### src/rtl/stream_rr_multiplexer.sv
// N-to-1 round-robin valid/ready stream mux feeding one registered output stage; 1-cycle latency.
// Define LIBSTF_MUX_PACKET_LOCK_EN to hold the grant on one input until its i_last beat.
module stream_rr_multiplexer #(
   parameter int  N_STREAMS = 2,
   parameter type DATA_TYPE = logic [63:0],
   localparam int N_BITS    = (N_STREAMS > 1) ? $clog2(N_STREAMS) : 1
) (
   input  logic                 clk,
   input  logic                 rst,
   input  DATA_TYPE             i_data [N_STREAMS],
   input  logic [N_STREAMS-1:0] i_last,
   input  logic [N_STREAMS-1:0] i_valid,
   output logic [N_STREAMS-1:0] i_ready,
   output DATA_TYPE             o_data,
   output logic                 o_last,
   output logic [N_BITS-1:0]    o_select,
   output logic                 o_valid,
   input  logic                 o_ready
);

   logic                 o_valid_q, o_valid_d;
   logic                 o_last_q, o_last_d;
   logic [N_BITS-1:0]    o_select_q, o_select_d;
   DATA_TYPE             o_data_q, o_data_d;
   logic [N_BITS-1:0]    ptr_q, ptr_d;

   logic [N_STREAMS-1:0] eligible;
   logic [N_BITS-1:0]    grant, grant_hi, grant_lo, next_ptr;
   logic                 found_hi, found_lo;
   logic                 load, xfer, adv;

`ifdef LIBSTF_MUX_PACKET_LOCK_EN
   logic                 lock_q, lock_d;
   logic [N_BITS-1:0]    lock_id_q, lock_id_d;

   // While a packet is open only its source may compete.
   always_comb begin
      eligible = '0;
      if (lock_q) begin
         eligible[lock_id_q] = i_valid[lock_id_q];
      end else begin
         eligible = i_valid;
      end
   end

   always_comb begin
      lock_d    = lock_q;
      lock_id_d = lock_id_q;
      if (xfer) begin
         lock_d    = !i_last[grant];
         lock_id_d = grant;
      end
   end

   assign adv = i_last[grant];

   always_ff @(posedge clk or posedge rst) begin
      if (rst) begin
         lock_q    <= 1'b0;
         lock_id_q <= '0;
      end else begin
         lock_q    <= lock_d;
         lock_id_q <= lock_id_d;
      end
   end
`else
   assign eligible = i_valid;
   assign adv      = 1'b1;
`endif

   // Lowest eligible index at or above ptr wins; otherwise wrap to the lowest overall.
   always_comb begin
      found_hi = 1'b0;
      found_lo = 1'b0;
      grant_hi = '0;
      grant_lo = '0;
      for (int k = N_STREAMS - 1; k >= 0; k--) begin
         if (eligible[k]) begin
            grant_lo = N_BITS'(k);
            found_lo = 1'b1;
            if (k >= int'(ptr_q)) begin
               grant_hi = N_BITS'(k);
               found_hi = 1'b1;
            end
         end
      end
      grant    = found_hi ? grant_hi : grant_lo;
      next_ptr = (int'(grant) == N_STREAMS - 1) ? '0 : grant + 1'b1;
   end

   assign load = !o_valid_q || o_ready;
   assign xfer = load && found_lo;

   always_comb begin
      i_ready = '0;
      if (xfer) begin
         i_ready[grant] = 1'b1;
      end
   end

   always_comb begin
      o_valid_d  = o_valid_q;
      o_last_d   = o_last_q;
      o_select_d = o_select_q;
      o_data_d   = o_data_q;
      ptr_d      = ptr_q;
      if (load) begin
         o_valid_d = found_lo;
         if (found_lo) begin
            o_data_d   = i_data[grant];
            o_last_d   = i_last[grant];
            o_select_d = grant;
            if (adv) begin
               ptr_d = next_ptr;
            end
         end
      end
   end

   always_ff @(posedge clk or posedge rst) begin
      if (rst) begin
         o_valid_q  <= 1'b0;
         o_last_q   <= 1'b0;
         o_select_q <= '0;
         ptr_q      <= '0;
      end else begin
         o_valid_q  <= o_valid_d;
         o_last_q   <= o_last_d;
         o_select_q <= o_select_d;
         ptr_q      <= ptr_d;
      end
   end

   // Payload is qualified by o_valid, so it needs no reset.
   always_ff @(posedge clk) begin
      o_data_q <= o_data_d;
   end

   assign o_data   = o_data_q;
   assign o_last   = o_last_q;
   assign o_select = o_select_q;
   assign o_valid  = o_valid_q;

endmodule

### config.mk
export PLATFORM = ihp-sg13g2
export DESIGN_NAME = stream_rr_multiplexer
export DESIGN_NICKNAME = d
export VERILOG_FILES = /design/src/rtl/stream_rr_multiplexer.sv
export SDC_FILE = /design/constraint.sdc
export NUM_CORES = 1
export LEC_CHECK = 0
export BUFFER_PORTS_ARGS = -buffer_cell sg13g2_buf_4
export CORE_MARGIN = 22
export CORE_UTILIZATION = 49
export DETAILED_ROUTE_END_ITERATION = 6
export PLACE_DENSITY_LB_ADDON = 0.2
export SETUP_SLACK_MARGIN = 0.1
export SLEW_MARGIN = 20
export SYNTH_ARGS = -nofsm -noshare
export SYNTH_HDL_FRONTEND = slang
export SYNTH_SLANG_ARGS = --single-unit
### constraint.sdc
create_clock -name clk -period 1 [get_ports clk]
set_input_delay 0 -clock clk [delete_from_list [all_inputs] [get_ports clk]]
set_output_delay 0 -clock clk [all_outputs]
set_load 0.1 [all_outputs]
* Yosys cells after proc, flatten, opt, wreduce, memory -nomap -nowiden
Index checks and enable logic that the tools add are counted.
Storage, ports and cells: register bits after elaboration 68, input bits 135, logic and storage cells 33
Operators by class: add/subtract/negate cells 1, $lt $le $gt $ge 4, multiplexer cells 17, bitwise gates (word level) 1, reductions and logical operators 5
Operators with widths (count):
- two-way mux 64 bit | 3
- two-way mux 1 bit | 12
- greater-or-equal comparator 2 bit (second input constant) | 1
- logical AND 1 bit | 2
- less-than comparator 1 x 2 -> 1 bit (second input constant) | 1
- two-way mux 2 bit | 1
- inverter 1 -> 2 bit | 1
- AND reduction 2 bit | 1
- adder 1 bit (second input constant) | 1
- demux 1 bit (select 1 bit) | 1
- greater-or-equal comparator 1 bit (first input constant) | 1
- greater-or-equal comparator 1 bit (second input constant) | 1
- logical NOT 1 bit | 1
- logical OR 1 bit | 1

* Logic depth before layout (Yosys ltp)
Gate-level depths: netlist of the first run.
depth after elaboration 9, gate-level depth with buffers 7, mapped depth without buffers 3

* Worst setup path after synthesis of the first run
Ideal clock, no wire load.
path type reg2out, start point reg o_valid_q, in the netlist o_valid, end point out i_ready[0], arrival 1452 ps, required time 1000 ps, slack -452 ps, cell stages (with the launch flop) 7, buffers on the path 3, path through dfrbpq_1 -> nand2b_1 -> nand2_2 -> buf_8 -> buf_8 -> buf_8 -> nor2_1
On the way: word-level cells in the longest chain between the ends 4
Ends and longest elaborated chain:
- start, declared | line 21 | logic o_valid_q, o_valid_d;
- start signal, assigned | line 127 | o_valid_q <= o_valid_d;
- logical NOT 1 bit | line 91 | assign load = !o_valid_q || o_ready;
- logical OR 1 bit | line 91
- logical AND 1 bit | line 92 | assign xfer = load && found_lo;
- two-way mux 2 bit | line 96 | if (xfer) begin
- end, declared | line 13 | output logic [N_STREAMS-1:0] i_ready,
Every way passes these cells.

* Worst setup path in the final report of the first run
start point reg ptr_q, end point reg o_data_q (netlist bit o_data[55])
On the way: word-level cells in the longest chain between the ends 8
Ends and longest elaborated chain:
- start, declared | line 25 | logic [N_BITS-1:0] ptr_q, ptr_d;
- start signal, assigned | line 130 | ptr_q <= ptr_d;
- greater-or-equal comparator 1 bit * | line 81 | if (k >= int'(ptr_q)) begin
- two-way mux 1 bit | line 81
- two-way mux 1 bit | line 78 | if (eligible[k]) begin
- two-way mux 1 bit * | line 87 | grant = found_hi ? grant_hi : grant_lo;
- inverter 1 -> 2 bit (implied by the code) * | line 110 | o_data_d = i_data[grant];
- two-way mux 64 bit (implied by the code) * (3 in a row) | line 110
- end signal, assigned | line 136 | o_data_q <= o_data_d;
- end, declared | line 24 | DATA_TYPE o_data_q, o_data_d;
Every way passes the cells marked *; elsewhere a longest branch is shown, timed or not. The select of a mux whose other input is x is not followed. A chain may end at the register's enable or synchronous reset.

==> results.md, run 1 <==
* Sw Ratio at 35.63%
* Die Y at 167.2 um
* Worst path max stage delay at 0.22 ns
* TritonCTS clock tree: built
* Post-Syn Area per Cell at 15.89 um2
* CTS HTree Levels at 4
* Pins Over Slew Limit at 0
* Overflow after GRT at 0
* Outcome: finished with violations
* First-pass GRT wire length at 48,630 um
* LEAKAGE at 0.2549 uW
* PwrDens at 754.0 mW/mm2
* Post-synthesis instance total at 468
* Clock sinks at 68
* Post-route design area at 0.01426 mm2
* DRT iter0 DRCs at 954
* Worst Skew at 0.006870 ns
* Total GRT Usage at 15.88%
* Data required time of the critical path at 1.19 ns
* Seq cells post-synth at 68
* Failing checks: max-fanout violations, negative setup slack
* Combinational share of power at 39.1%
* Total CTS buffers at 17
* ANT cells at 0
* Syn. warnings at 1
* Internal power at 6918 uW
* WHS at 0.01667 ns
* Seq/Total Area, Yosys at 44.81%
* Fmax at 876.3 MHz
* DR vias/cell at 7.055
* Tapcells inserted at 0
* Crit path DAT at 1.33 ns
* Max-fanout violation count at 1
* Min Tclk post-route at 1.141 ns
* I/O Pins at 204
* Reg power frac at 40.4%
* Post-DP HPWL at 19,230 um
* Drt drc at 0
* Row cnt at 32
* CP max stage cell: a221oi_1
* Final setup margin at -0.1412 ns
* Fin. Hold Viols at 0
* Unrepaired setup endpoints after global routing: yes
* Clk pin slew, worst setup/hold paths at 0.04 ns
* Clk buf depth at 2
* Die Span X at 167.2 um
* Maxcap violations at 0
* First-pass DRT Iterations at 5
* Final core occ at 95.91%
* Worst Path Buf+Inv at 3
* Vias at 6,766
* Share of the synthesized area in the top cell type at 44.81%
* Synth cell types at 20
* Critical path type: flop to flop
* Mapped Area at 0.007437 mm2
* Initial Utilization at 50.04%
* Setup crit end kind: flop
* Die area at 0.02796 mm2
* WL/cell at 40.21 um
* Share of layout cells above drive strength 1 at 30.66%
* CP top delay family: compound AO/OA/AOI/OAI gates
* Final period utilization at 114.1%
* CP max FO at 5
* VDD IR-drop max at 11,660 uV
* Synth top area cells: dfrbpq_1 45%, a221oi_1 13%, a22oi_1 9.5%
* Cell area after placement at 0.01111 mm2
* Cell Chain, Critical Path: nand2b_2 -> buf_2 -> buf_8 -> buf_2 -> a221oi_1 -> a22oi_1
* Hold WC Path Type: input pin to flop
* IO buf count at 203
* Root Driver: buf_4
* TNS Setup at -1.811 ns
* Final setup fails at 43
* Post-synth top area cell: dfrbpq_1
* Total Wirelength at 38,570 um
* Routed Antenna Nets at 0
* Sw power at 3830 uW
* Worst slew margin at 90.89%
* Worst-Skew Late Latency at 0.34 ns
* RD Place Congestion at 0.6027
* Vias in the first global route at 6,008
* Clk pwr share at 20.5%
* Area grow syn2layout at 91.68%
* Startpoint Class: flop
* Cell mode on critical path: buf_2
* Core box area at 0.01486 mm2
* Antenna violations before repair at 0
* Largest net degree at the start of global routing at 17
* Slew @ Worst Pin at 0.2284 ns
* Final net count at 1,084
==> logic make-up (layout without fill, tap and decap cells) <==
group | after synthesis | in the layout | share of synthesized area, %
other cells | 1 | 64 | 0.09762
mux | 2 | 2 | 0.4881
compound gates | 195 | 195 | 30.11
simple gates | 76 | 76 | 9.371
buf+inv | 126 | 554 | 15.13
flops | 68 | 68 | 44.81
==> Yosys cell counts <==
library cell / count
a221oi_1: 65
a22oi_1: 65
and2_1: 65
buf_1: 7
buf_2: 26
buf_4: 14
buf_8: 11
dfrbpq_1: 68
inv_1: 67
inv_4: 1
mux2_1: 2
nand2_1: 1
nand2_2: 1
nand2b_1: 2
nand2b_2: 1
nor2_1: 3
nor2b_2: 2
o21ai_1: 65
or2_1: 1
tiehi: 1
==> layout by cell type, fill, tap and decap left out <==
master,n
nand2b_1,2
nor2b_2,2
buf_8,39
inv_1,79
o21ai_1,65
buf_2,23
buf_16,7
a22oi_1,65
dlygate4sd3_1,120
nand2b_2,1
and2_1,65
buf_1,71
inv_4,1
dfrbpq_2,2
nand2_2,2
a221oi_1,65
buf_4,214
tiehi,64
dfrbpq_1,66
mux2_1,2
or2_1,1
nor2_2,3
==> metal layers <==
| metal | track usage (%) | wire length [um] |
|---|---|---|
| Metal5 | 0 | 128 |
| Metal2 | 42.89 | 17260 |
| Metal3 | 19.85 | 13790 |
| Metal4 | 4.140 | 7392 |
==> area by class of cell <==
| type | instances | area (um2) |
|---|---|---|
| Inverter | 68 | 375.6 |
| Sequential cell | 68 | 3335 |
| Clock buffer | 17 | 391.9 |
| Timing Repair Buffer | 457 | 6635 |
| Multi-Input combinational cell | 273 | 2988 |
| Tie cell | 64 | 464.5 |
| Clock inverter | 12 | 65.32 |
| Fill cell | 221 | 607.8 |
==> worst register-to-register path, stage delays in order, from the launching register on <==
cell      delay, ns
dfrbpq_2       0.19
nand2b_2       0.12
buf_2          0.11
buf_8          0.09
buf_2          0.10
a221oi_1       0.22
a22oi_1        0.16
==> worst paths after layout <==
kind | cells after the start | slack, ns | start | to
min in group asynchronous | 3 | 0.37 | rst | ptr_q
min | 4 | 0.02 | i_data[47] | o_data[47]
max | 6 | -0.14 | ptr_q | o_data[55]
max in group asynchronous | 3 | 0.60 | rst | o_last
min reg2reg | 2 | 0.31 | o_data[33] | o_data[33]
max reg2reg | 6 | -0.14 | ptr_q | o_data[55]
==> per-stage QoR <==
step / total power [uW] / worst slack (ns) / std cells
3_3_place_gp: 7592 / 0.09725 / 785
3_5_place_dp: 7658 / 0.004203 / 787
2_1_floorplan: 6561 / -0.007430 / 531
5_1_grt: 10980 / -0.1578 / 959
6_report: 10750 / -0.1412 / 959
4_1_cts: 10160 / -0.01622 / 952
==> what timing repair did <==
action / CTS / global route
endpoints found under the hold margin: 70 / 0
pin swaps: 34 / 43
hold buffers: 120 / 0
setup buffers: 16 / 7
setup endpoints to repair: 38 / 69
resized for setup: 39 / 35
==> registers in the layout, indices dropped and copies added (netlist names) <==
register / count
o_data: 64
o_last: 1
o_select: 1
o_valid: 1
ptr_q: 1
==> power by group through the flow <==
stage | Clock (uW) | Sequential [uW] | Combinational, uW
finish | 2200 | 4340 | 4200
global route | 2290 | 4360 | 4330
CTS | 2100 | 4290 | 3770
detailed placement | 0 | 4320 | 3340
global placement | 0 | 4300 | 3290
floorplan | 0 | 5730 | 835
(Power assumes the default switching activity.)
==> inputs of run 2 (changes only) <==
==> constraint.sdc (replaced) <==
create_clock -name clk -period 1.15 [get_ports clk]
set_input_delay 0 -clock clk [delete_from_list [all_inputs] [get_ports clk]]
set_output_delay 0 -clock clk [all_outputs]
set_load 0.1 [all_outputs]
==> run 2 against run 1 <==
Effect of this change:
- cell count decreased by 2.7%
- non-clock buffer count decreased by 26
- flip-flop and latch count unchanged
- critical path type is now flop to primary output
- sequential power decreased by 14%
- first-iteration DRC count decreased by 22%
- worst hold slack got worse by 0.0042 ns
- global-route usage decreased by 1.9 points
- sequential share of layout area increased by 1.4 points
- combinational power decreased by 22%
- worst setup slack improved by 0.26 ns
- the flow finishes with violations (max-fanout violations)
- wire length decreased by 21%
- largest cell class unchanged
- cell area decreased by 5.5%
==> results.md, run 2 (synthesized netlist as in run 1, its figures left out) <==
* Worst slew margin at 91.64% (was 90.89%)
* Routed Antenna Nets at 0 (unchanged)
* TNS Setup at 0 ns (was -1.811 ns)
* Total Wirelength at 30,380 um (was 38,570 um)
* Filler cells at 388 (was 221)
* Drt drc at 0 (unchanged)
* LEAKAGE at 0.2596 uW (was 0.2549 uW)
* Unrepaired setup endpoints after global routing: yes (unchanged)
* Total CTS buffers at 17 (unchanged)
* Die Y at 167.2 um (unchanged)
* VDD IR-drop max at 12,390 uV (was 11,660 uV)
* Post-route design area at 0.01347 mm2 (was 0.01426 mm2)
* WL/cell at 32.56 um (was 40.21 um)
* Crit path DAT at 1.03 ns (was 1.33 ns)
* Hold WC Path Type: input pin to flop (unchanged)
* Startpoint Class: flop (unchanged)
* Initial Utilization at 50.04% (unchanged)
* Area grow syn2layout at 81.12% (was 91.68%)
* Number of flip-flops in the largest register at 64 (unchanged)
* Min Tclk post-route at 1.033 ns
* PwrDens at 657.7 mW/mm2 (was 754.0 mW/mm2)
* Setup crit end kind: primary output (was flop)
* Largest net degree at the start of global routing at 17 (unchanged)
* Pins Over Slew Limit at 0 (unchanged)
* Tapcells inserted at 0 (unchanged)
* Clk buf depth at 2 (unchanged)
* Clk pin slew, worst setup/hold paths at 0.03 ns (was 0.04 ns)
* First-pass GRT wire length at 43,720 um (was 48,630 um)
* R2R Path Start: o_valid (was ptr_q)
* CP max FO at 8 (was 5)
* Metal3 WL post-DR at 11,000 um (was 13,790 um)
* Critical path type: flop to primary output (was flop to flop)
* RD Place Congestion at 0.5990 (was 0.6027)
* Die Span X at 167.2 um (unchanged)
* Core box area at 0.01486 mm2 (unchanged)
* Die area at 0.02796 mm2 (unchanged)
* DRT Metal2 WL at 15,790 um (was 17,260 um)
* ANT cells at 0 (unchanged)
* Antenna violations before repair at 0 (unchanged)
* Fin. Hold Viols at 0 (unchanged)
* Post-DP HPWL at 18,530 um (was 19,230 um)
* Share of layout cells above drive strength 1 at 27.44% (was 30.66%)
* Total GRT Usage at 14.00% (was 15.88%)
* Hold Startpoint: i_data[0] (was i_data[47])
* Root Driver: buf_4 (unchanged)
* Worst-Skew Late Latency at 0.34 ns (about the same)
* Worst Skew at 0.007555 ns (was 0.006870 ns)
* First-pass DRT Iterations at 5 (unchanged)
* Final core occ at 90.63% (was 95.91%)
* GR Metal3 Demand/Resource at 17.73% (was 19.85%)
* Crit path launch: ptr_q (unchanged)
* Register Area at 0.003335 mm2 (unchanged)
* Vias in the first global route at 5,710 (was 6,008)
* Metal2 Usage GRT at 39.26% (was 42.89%)
* DR vias/cell at 6.377 (was 7.055)
* DRT iter0 DRCs at 747 (was 954)
* Commonest non-fill, non-tap cell in the layout: buf_4 (unchanged)
* Most frequent cells in the layout: 206 x buf_4, 122 x dlygate4sd3_1, 80 x buf_1 (was 214 x buf_4, 120 x dlygate4sd3_1, 79 x inv_1)
* Final net count at 1,058 (was 1,084)
* CTS HTree Levels at 4 (unchanged)
* Max-fanout violation count at 1 (unchanged)
* Failing checks: max-fanout violations (was max-fanout violations, negative setup slack)
* Area of the multi-input gates at 0.002985 mm2 (was 0.002988 mm2)
* Clock sinks at 68 (unchanged)
* Final period utilization at 89.86%
* IO buf count at 203 (unchanged)
* Cell area after placement at 0.01091 mm2 (was 0.01111 mm2)
* Fmax at 967.7 MHz
* Overflow after GRT at 0 (unchanged)
* Most Crowded Layer GR: Metal2 (unchanged)
* Outcome: finished with violations (unchanged)
* Metal4 routed WL at 3521 um (was 7392 um)
* Data required time of the critical path at 1.15 ns (was 1.19 ns)
* Maxcap violations at 0 (unchanged)
* I/O Pins at 204 (unchanged)
* Row cnt at 32 (unchanged)
* Vias at 5,950 (was 6,766)
* TritonCTS clock tree: built (unchanged)
* Slew @ Worst Pin at 0.2095 ns (was 0.2284 ns)
* GRT Metal4 Usage at 1.917% (was 4.140%)
* Final setup fails at 0 (was 43)
==> run 2: cell count changes in the layout (fill, tap and decap cells not counted), sizes merged <==
cell / previous run / this run
buf: 354 / 326
dlygate4sd3: 120 / 122
==> run 2: worst paths after layout <==
kind / slack (ns) / cells after the start / end
setup / recovery: 0.12 / 5 / i_ready[1]
min in group asynchronous: 0.35 / 3 / o_valid
hold / removal: 0.01 / 4 / o_data[0]
setup reg to reg: 0.12 / 5 / o_data[38]
hold reg to reg: 0.31 / 2 / o_data[59]
max in group asynchronous: 0.78 / 3 / ptr_q
==> run 2: area by class of cell <==
cell class	instances	share of cell area, %
tie	64	3.448
sequential	68	24.76
clock buffer	17	2.909
timing repair buffer	431	43.45
clock inverter	12	0.4849
inverter	68	2.788
multi-input combinational	273	22.16
==> run 2: timing repair <==
action	CTS	global route
gates resized for setup	4	19
hold endpoints to repair	70	1
cloned	0	0
hold buffers	121	1
setup buffers	1	0
endpoints found under the setup margin	2	50
pin swaps	0	7
==> run 2: critical path, cell delays in order (launching register included) <==
cell and delay (ns):
dfrbpq_2 0.19, nand2b_2 0.10, buf_4 0.12, nand2_2 0.08, nor2_2 0.09, buf_8 0.12
==> run 2: power by group <==
part	total, uW	internal, uW	switching, uW
Sequential	3750	3580	163
Clock	1850	1080	768
Combinational	3270	1150	2120
==> run 2: metrics by stage <==
step | power (uW) | setup WS [ns] | std cells | hold slack [ns]
floorplan | 5673 | 0.1242 | 531 | 0.1098
global placement | 6541 | 0.1976 | 781 | 0.1762
detailed placement | 6591 | 0.1686 | 781 | 0.1782
CTS | 8663 | 0.08546 | 932 | 0.0008347
global route | 9106 | 0.05830 | 933 | 0.002853
finish | 8860 | 0.1166 | 933 | 0.01252
==> run 2: routing by layer <==
layer	up-vias	part of all wire [%]
Metal5	-	0.23
Metal3	534	36
Metal2	2783	52
Metal4	15	12
Metal1	2618	-
==> inputs of run 3 (changes only) <==
--- a/config.mk
+++ b/config.mk
@@ -7,7 +7,7 @@
 export LEC_CHECK = 0
 export BUFFER_PORTS_ARGS = -buffer_cell sg13g2_buf_4
 export CORE_MARGIN = 22
-export CORE_UTILIZATION = 49
+export CORE_UTILIZATION = 35
 export DETAILED_ROUTE_END_ITERATION = 6
 export PLACE_DENSITY_LB_ADDON = 0.2
 export SETUP_SLACK_MARGIN = 0.1
==> run 3 against run 2 <==
Effect of this change:
- the run still ends with max-fanout violations unresolved
- count of clock-buffer cells in the layout is the same
- maximum frequency grew 4.3%
- sequential power is essentially flat
- critical path type unchanged
- critical endpoint unchanged
- highest routed layer unchanged
==> results.md, run 3 (synthesized netlist as in run 1, its figures left out) <==
* First-pass DRT Iterations at 5 (unchanged)
* Commonest non-fill, non-tap cell in the layout: buf_4 (unchanged)
* Overflow after GRT at 0 (unchanged)
* Setup crit end kind: primary output (unchanged)
* Clk buf depth at 2 (unchanged)
* Hold Startpoint: i_data[23] (was i_data[0])
* Critical path type: flop to primary output (unchanged)
* R2R cell count at 5 (unchanged)
* CTS HTree Levels at 4 (unchanged)
* Max-fanout violation count at 1 (unchanged)
* Final net count at 993 (was 1,058)
* Post-route design area at 0.01282 mm2 (was 0.01347 mm2)
* IO buf count at 203 (unchanged)
* Sw Ratio at 30.85% (was 34.39%)
* Dpl cells at 770 (was 781)
* Total Wirelength at 23,430 um (was 30,380 um)
* Total GRT Usage at 8.730% (was 14.00%)
* WL/cell at 27.00 um (was 32.56 um)
* FF-to-FF End: o_data[5] (was o_data[38])
* Filler cells at 1,078 (was 388)
* Final Non-Filler Cells at 868 (was 933)
* Routed Antenna Nets at 0 (unchanged)
* Clock sinks at 68 (unchanged)
* LEAKAGE at 0.6280 uW (was 0.2596 uW)
* Cell area after placement at 0.01088 mm2 (was 0.01091 mm2)
* CP top delay family: simple AND/OR/NAND/NOR gates (unchanged)
* Failing checks: max-fanout violations (unchanged)
* WHS Path Cells at 4 (unchanged)
* Tapcells inserted at 0 (unchanged)
* CP max FO at 5 (was 8)
* Outcome: finished with violations (unchanged)
* PwrDens at 759.0 mW/mm2 (was 657.7 mW/mm2)
* Final period utilization at 86.17% (was 89.86%)
* Worst slack, placed at -0.004770 ns (was 0.1686 ns)
* First-pass GRT wire length at 35,390 um (was 43,720 um)
* Cell Chain, Critical Path: nand2b_2 -> nand2_1 -> nor2_2 -> buf_4 (was nand2b_2 -> buf_4 -> nand2_2 -> nor2_2 -> buf_8)
* Share of layout cells above drive strength 1 at 28.80% (was 27.44%)
* R2R Path Start: ptr_q (was o_valid)
* Initial Utilization at 35.60% (was 50.04%)
* ANT cells at 0 (unchanged)
* Fin. Hold Viols at 0 (unchanged)
* Data required time of the critical path at 1.15 ns (about the same)
* VDD IR-drop max at 40,080 uV (was 12,390 uV)
* Largest net degree at the start of global routing at 17 (unchanged)
* WHS at 0.02271 ns (was 0.01252 ns)
* Worst slew margin at 92.85% (was 91.64%)
* TritonCTS clock tree: built (unchanged)
* Final setup margin at 0.1590 ns (was 0.1166 ns)
* Vias at 4,685 (was 5,950)
* Worst R2R Setup Slack at 0.17 ns (was 0.12 ns)
* Worst-Skew Late Latency at 0.29 ns (was 0.34 ns)
* Root Driver: buf_8 (was buf_4)
* Clk pin slew, worst setup/hold paths at 0.03 ns (about the same)
* Drt drc at 0 (unchanged)
* Die Y at 189.8 um (was 167.2 um)
* Post-DP HPWL at 19,040 um (was 18,530 um)
* DR vias/cell at 5.397 (was 6.377)
* Worst Skew at 0.003094 ns (was 0.007555 ns)
* Row cnt at 38 (was 32)
* RD Place Congestion at 0.5911 (was 0.5990)
* DRT iter0 DRCs at 315 (was 747)
* Most frequent cells in the layout: 204 x buf_4, 79 x inv_1, 74 x buf_1 (was 206 x buf_4, 122 x dlygate4sd3_1, 80 x buf_1)
* Reg power frac at 38.3% (was 42.3%)
* I/O Pins at 204 (unchanged)
* WHS Endpoint: o_data[23] (was o_data[0])
* Worst Path Buf+Inv at 1 (was 2)
* Antenna violations before repair at 0 (unchanged)
* Crit path launch: ptr_q (unchanged)
* Vias in the first global route at 4,989 (was 5,710)
* Pins Over Slew Limit at 0 (unchanged)
* Pwr Total at 9734 uW (was 8860 uW)
* Min Tclk post-route at 0.9910 ns (was 1.033 ns)
* CP max stage cell: dfrbpq_1 (was dfrbpq_2)
* Startpoint Class: flop (unchanged)
* Hold WC Path Type: input pin to flop (unchanged)
* Clk pwr share at 30.8% (was 20.9%)
* Number of flip-flops in the largest register at 64 (unchanged)
* Area grow syn2layout at 72.43% (was 81.12%)
* Fmax at 1009 MHz (was 967.7 MHz)
* Sw power at 3002 uW (was 3047 uW)
* Maxcap violations at 0 (unchanged)
* Core box area at 0.02089 mm2 (was 0.01486 mm2)
* Internal power at 6731 uW (was 5813 uW)
* Total CTS buffers at 17 (unchanged)
* Slew @ Worst Pin at 0.1794 ns (was 0.2095 ns)
* Final setup fails at 0 (unchanged)
* Die Span X at 189.8 um (was 167.2 um)
* Die area at 0.03601 mm2 (was 0.02796 mm2)
* Unrepaired setup endpoints after global routing: no (was yes)
* Worst path max stage delay at 0.21 ns (was 0.19 ns)
* Crit path DAT at 0.99 ns (was 1.03 ns)
* Combinational share of power at 30.9% (was 36.9%)
## run 3: cell count changes in the layout (fill, tap and decap cells not counted), moves of 2 or more
cell,previous run,this run
dlygate4sd3_1,122,67
buf_16,0,16
buf_8,22,6
buf_1,80,74
buf_2,18,16
buf_4,206,204
## run 3: worst reg2reg max path, stage delays in order, from the launching register on
cell and delay (ns):
dfrbpq_1 0.20, nand2b_2 0.17, buf_4 0.12, buf_2 0.11, a221oi_1 0.17, a22oi_1 0.08
## run 3: worst max-delay path by stage
stage                      end  slack, ns  cells past startpoint
detailed placement  o_data[42]     -0.005                      6
global placement     o_data[5]       0.20                      5
global route        o_data[42]       0.11                      5
finish              i_ready[1]       0.16                      4
CTS                 i_ready[0]       0.14                      5
floorplan           i_ready[0]       0.12                      6
## run 3: stage by stage
step	setup TNS, ns	util (%)
final	0	61.39
after global routing	0	61.39
after CTS	0	61.33
after detailed placement	-0.01697	52.10
after global placement	0	52.07
after floorplan	0	-
## run 3: final cells by class
type                       count  area (um2)  area share [%]
sequential                    68        3333           25.99
clock inverter                12       65.32          0.5093
tie                           64       464.5           3.622
inverter                      68       375.6           2.929
clock buffer                  17       749.3           5.843
timing repair buffer         366        4855           37.86
multi-input combinational    273        2981           23.25
## run 3: power by group through the flow
stage                     logic, uW  clock network (uW)  registers (uW)
after global routing           3160                3130            3770
after floorplan                 694                   0            4980
after global placement         2830                   0            3750
after CTS                      3010                3040            3740
final                          3010                3000            3730
after detailed placement       2850                   0            3760
## run 3: repair_timing
item / CTS / global route
hold buffers: 67 / 0
setup buffers: 2 / 0
gates resized for setup: 1 / 3
endpoints found under the setup margin: 24 / 6
pin swaps: 0 / 0
hold endpoints to repair: 70 / 0
## run 3: per-layer routing
layer   routed length, um  vias to the layer above  GRT usage, %
Metal5                 16                        -             0
Metal4                602                        4             0
Metal3              10220                      109         13.61
Metal2              12590                     2097         22.29
Metal1                  -                     2475             -
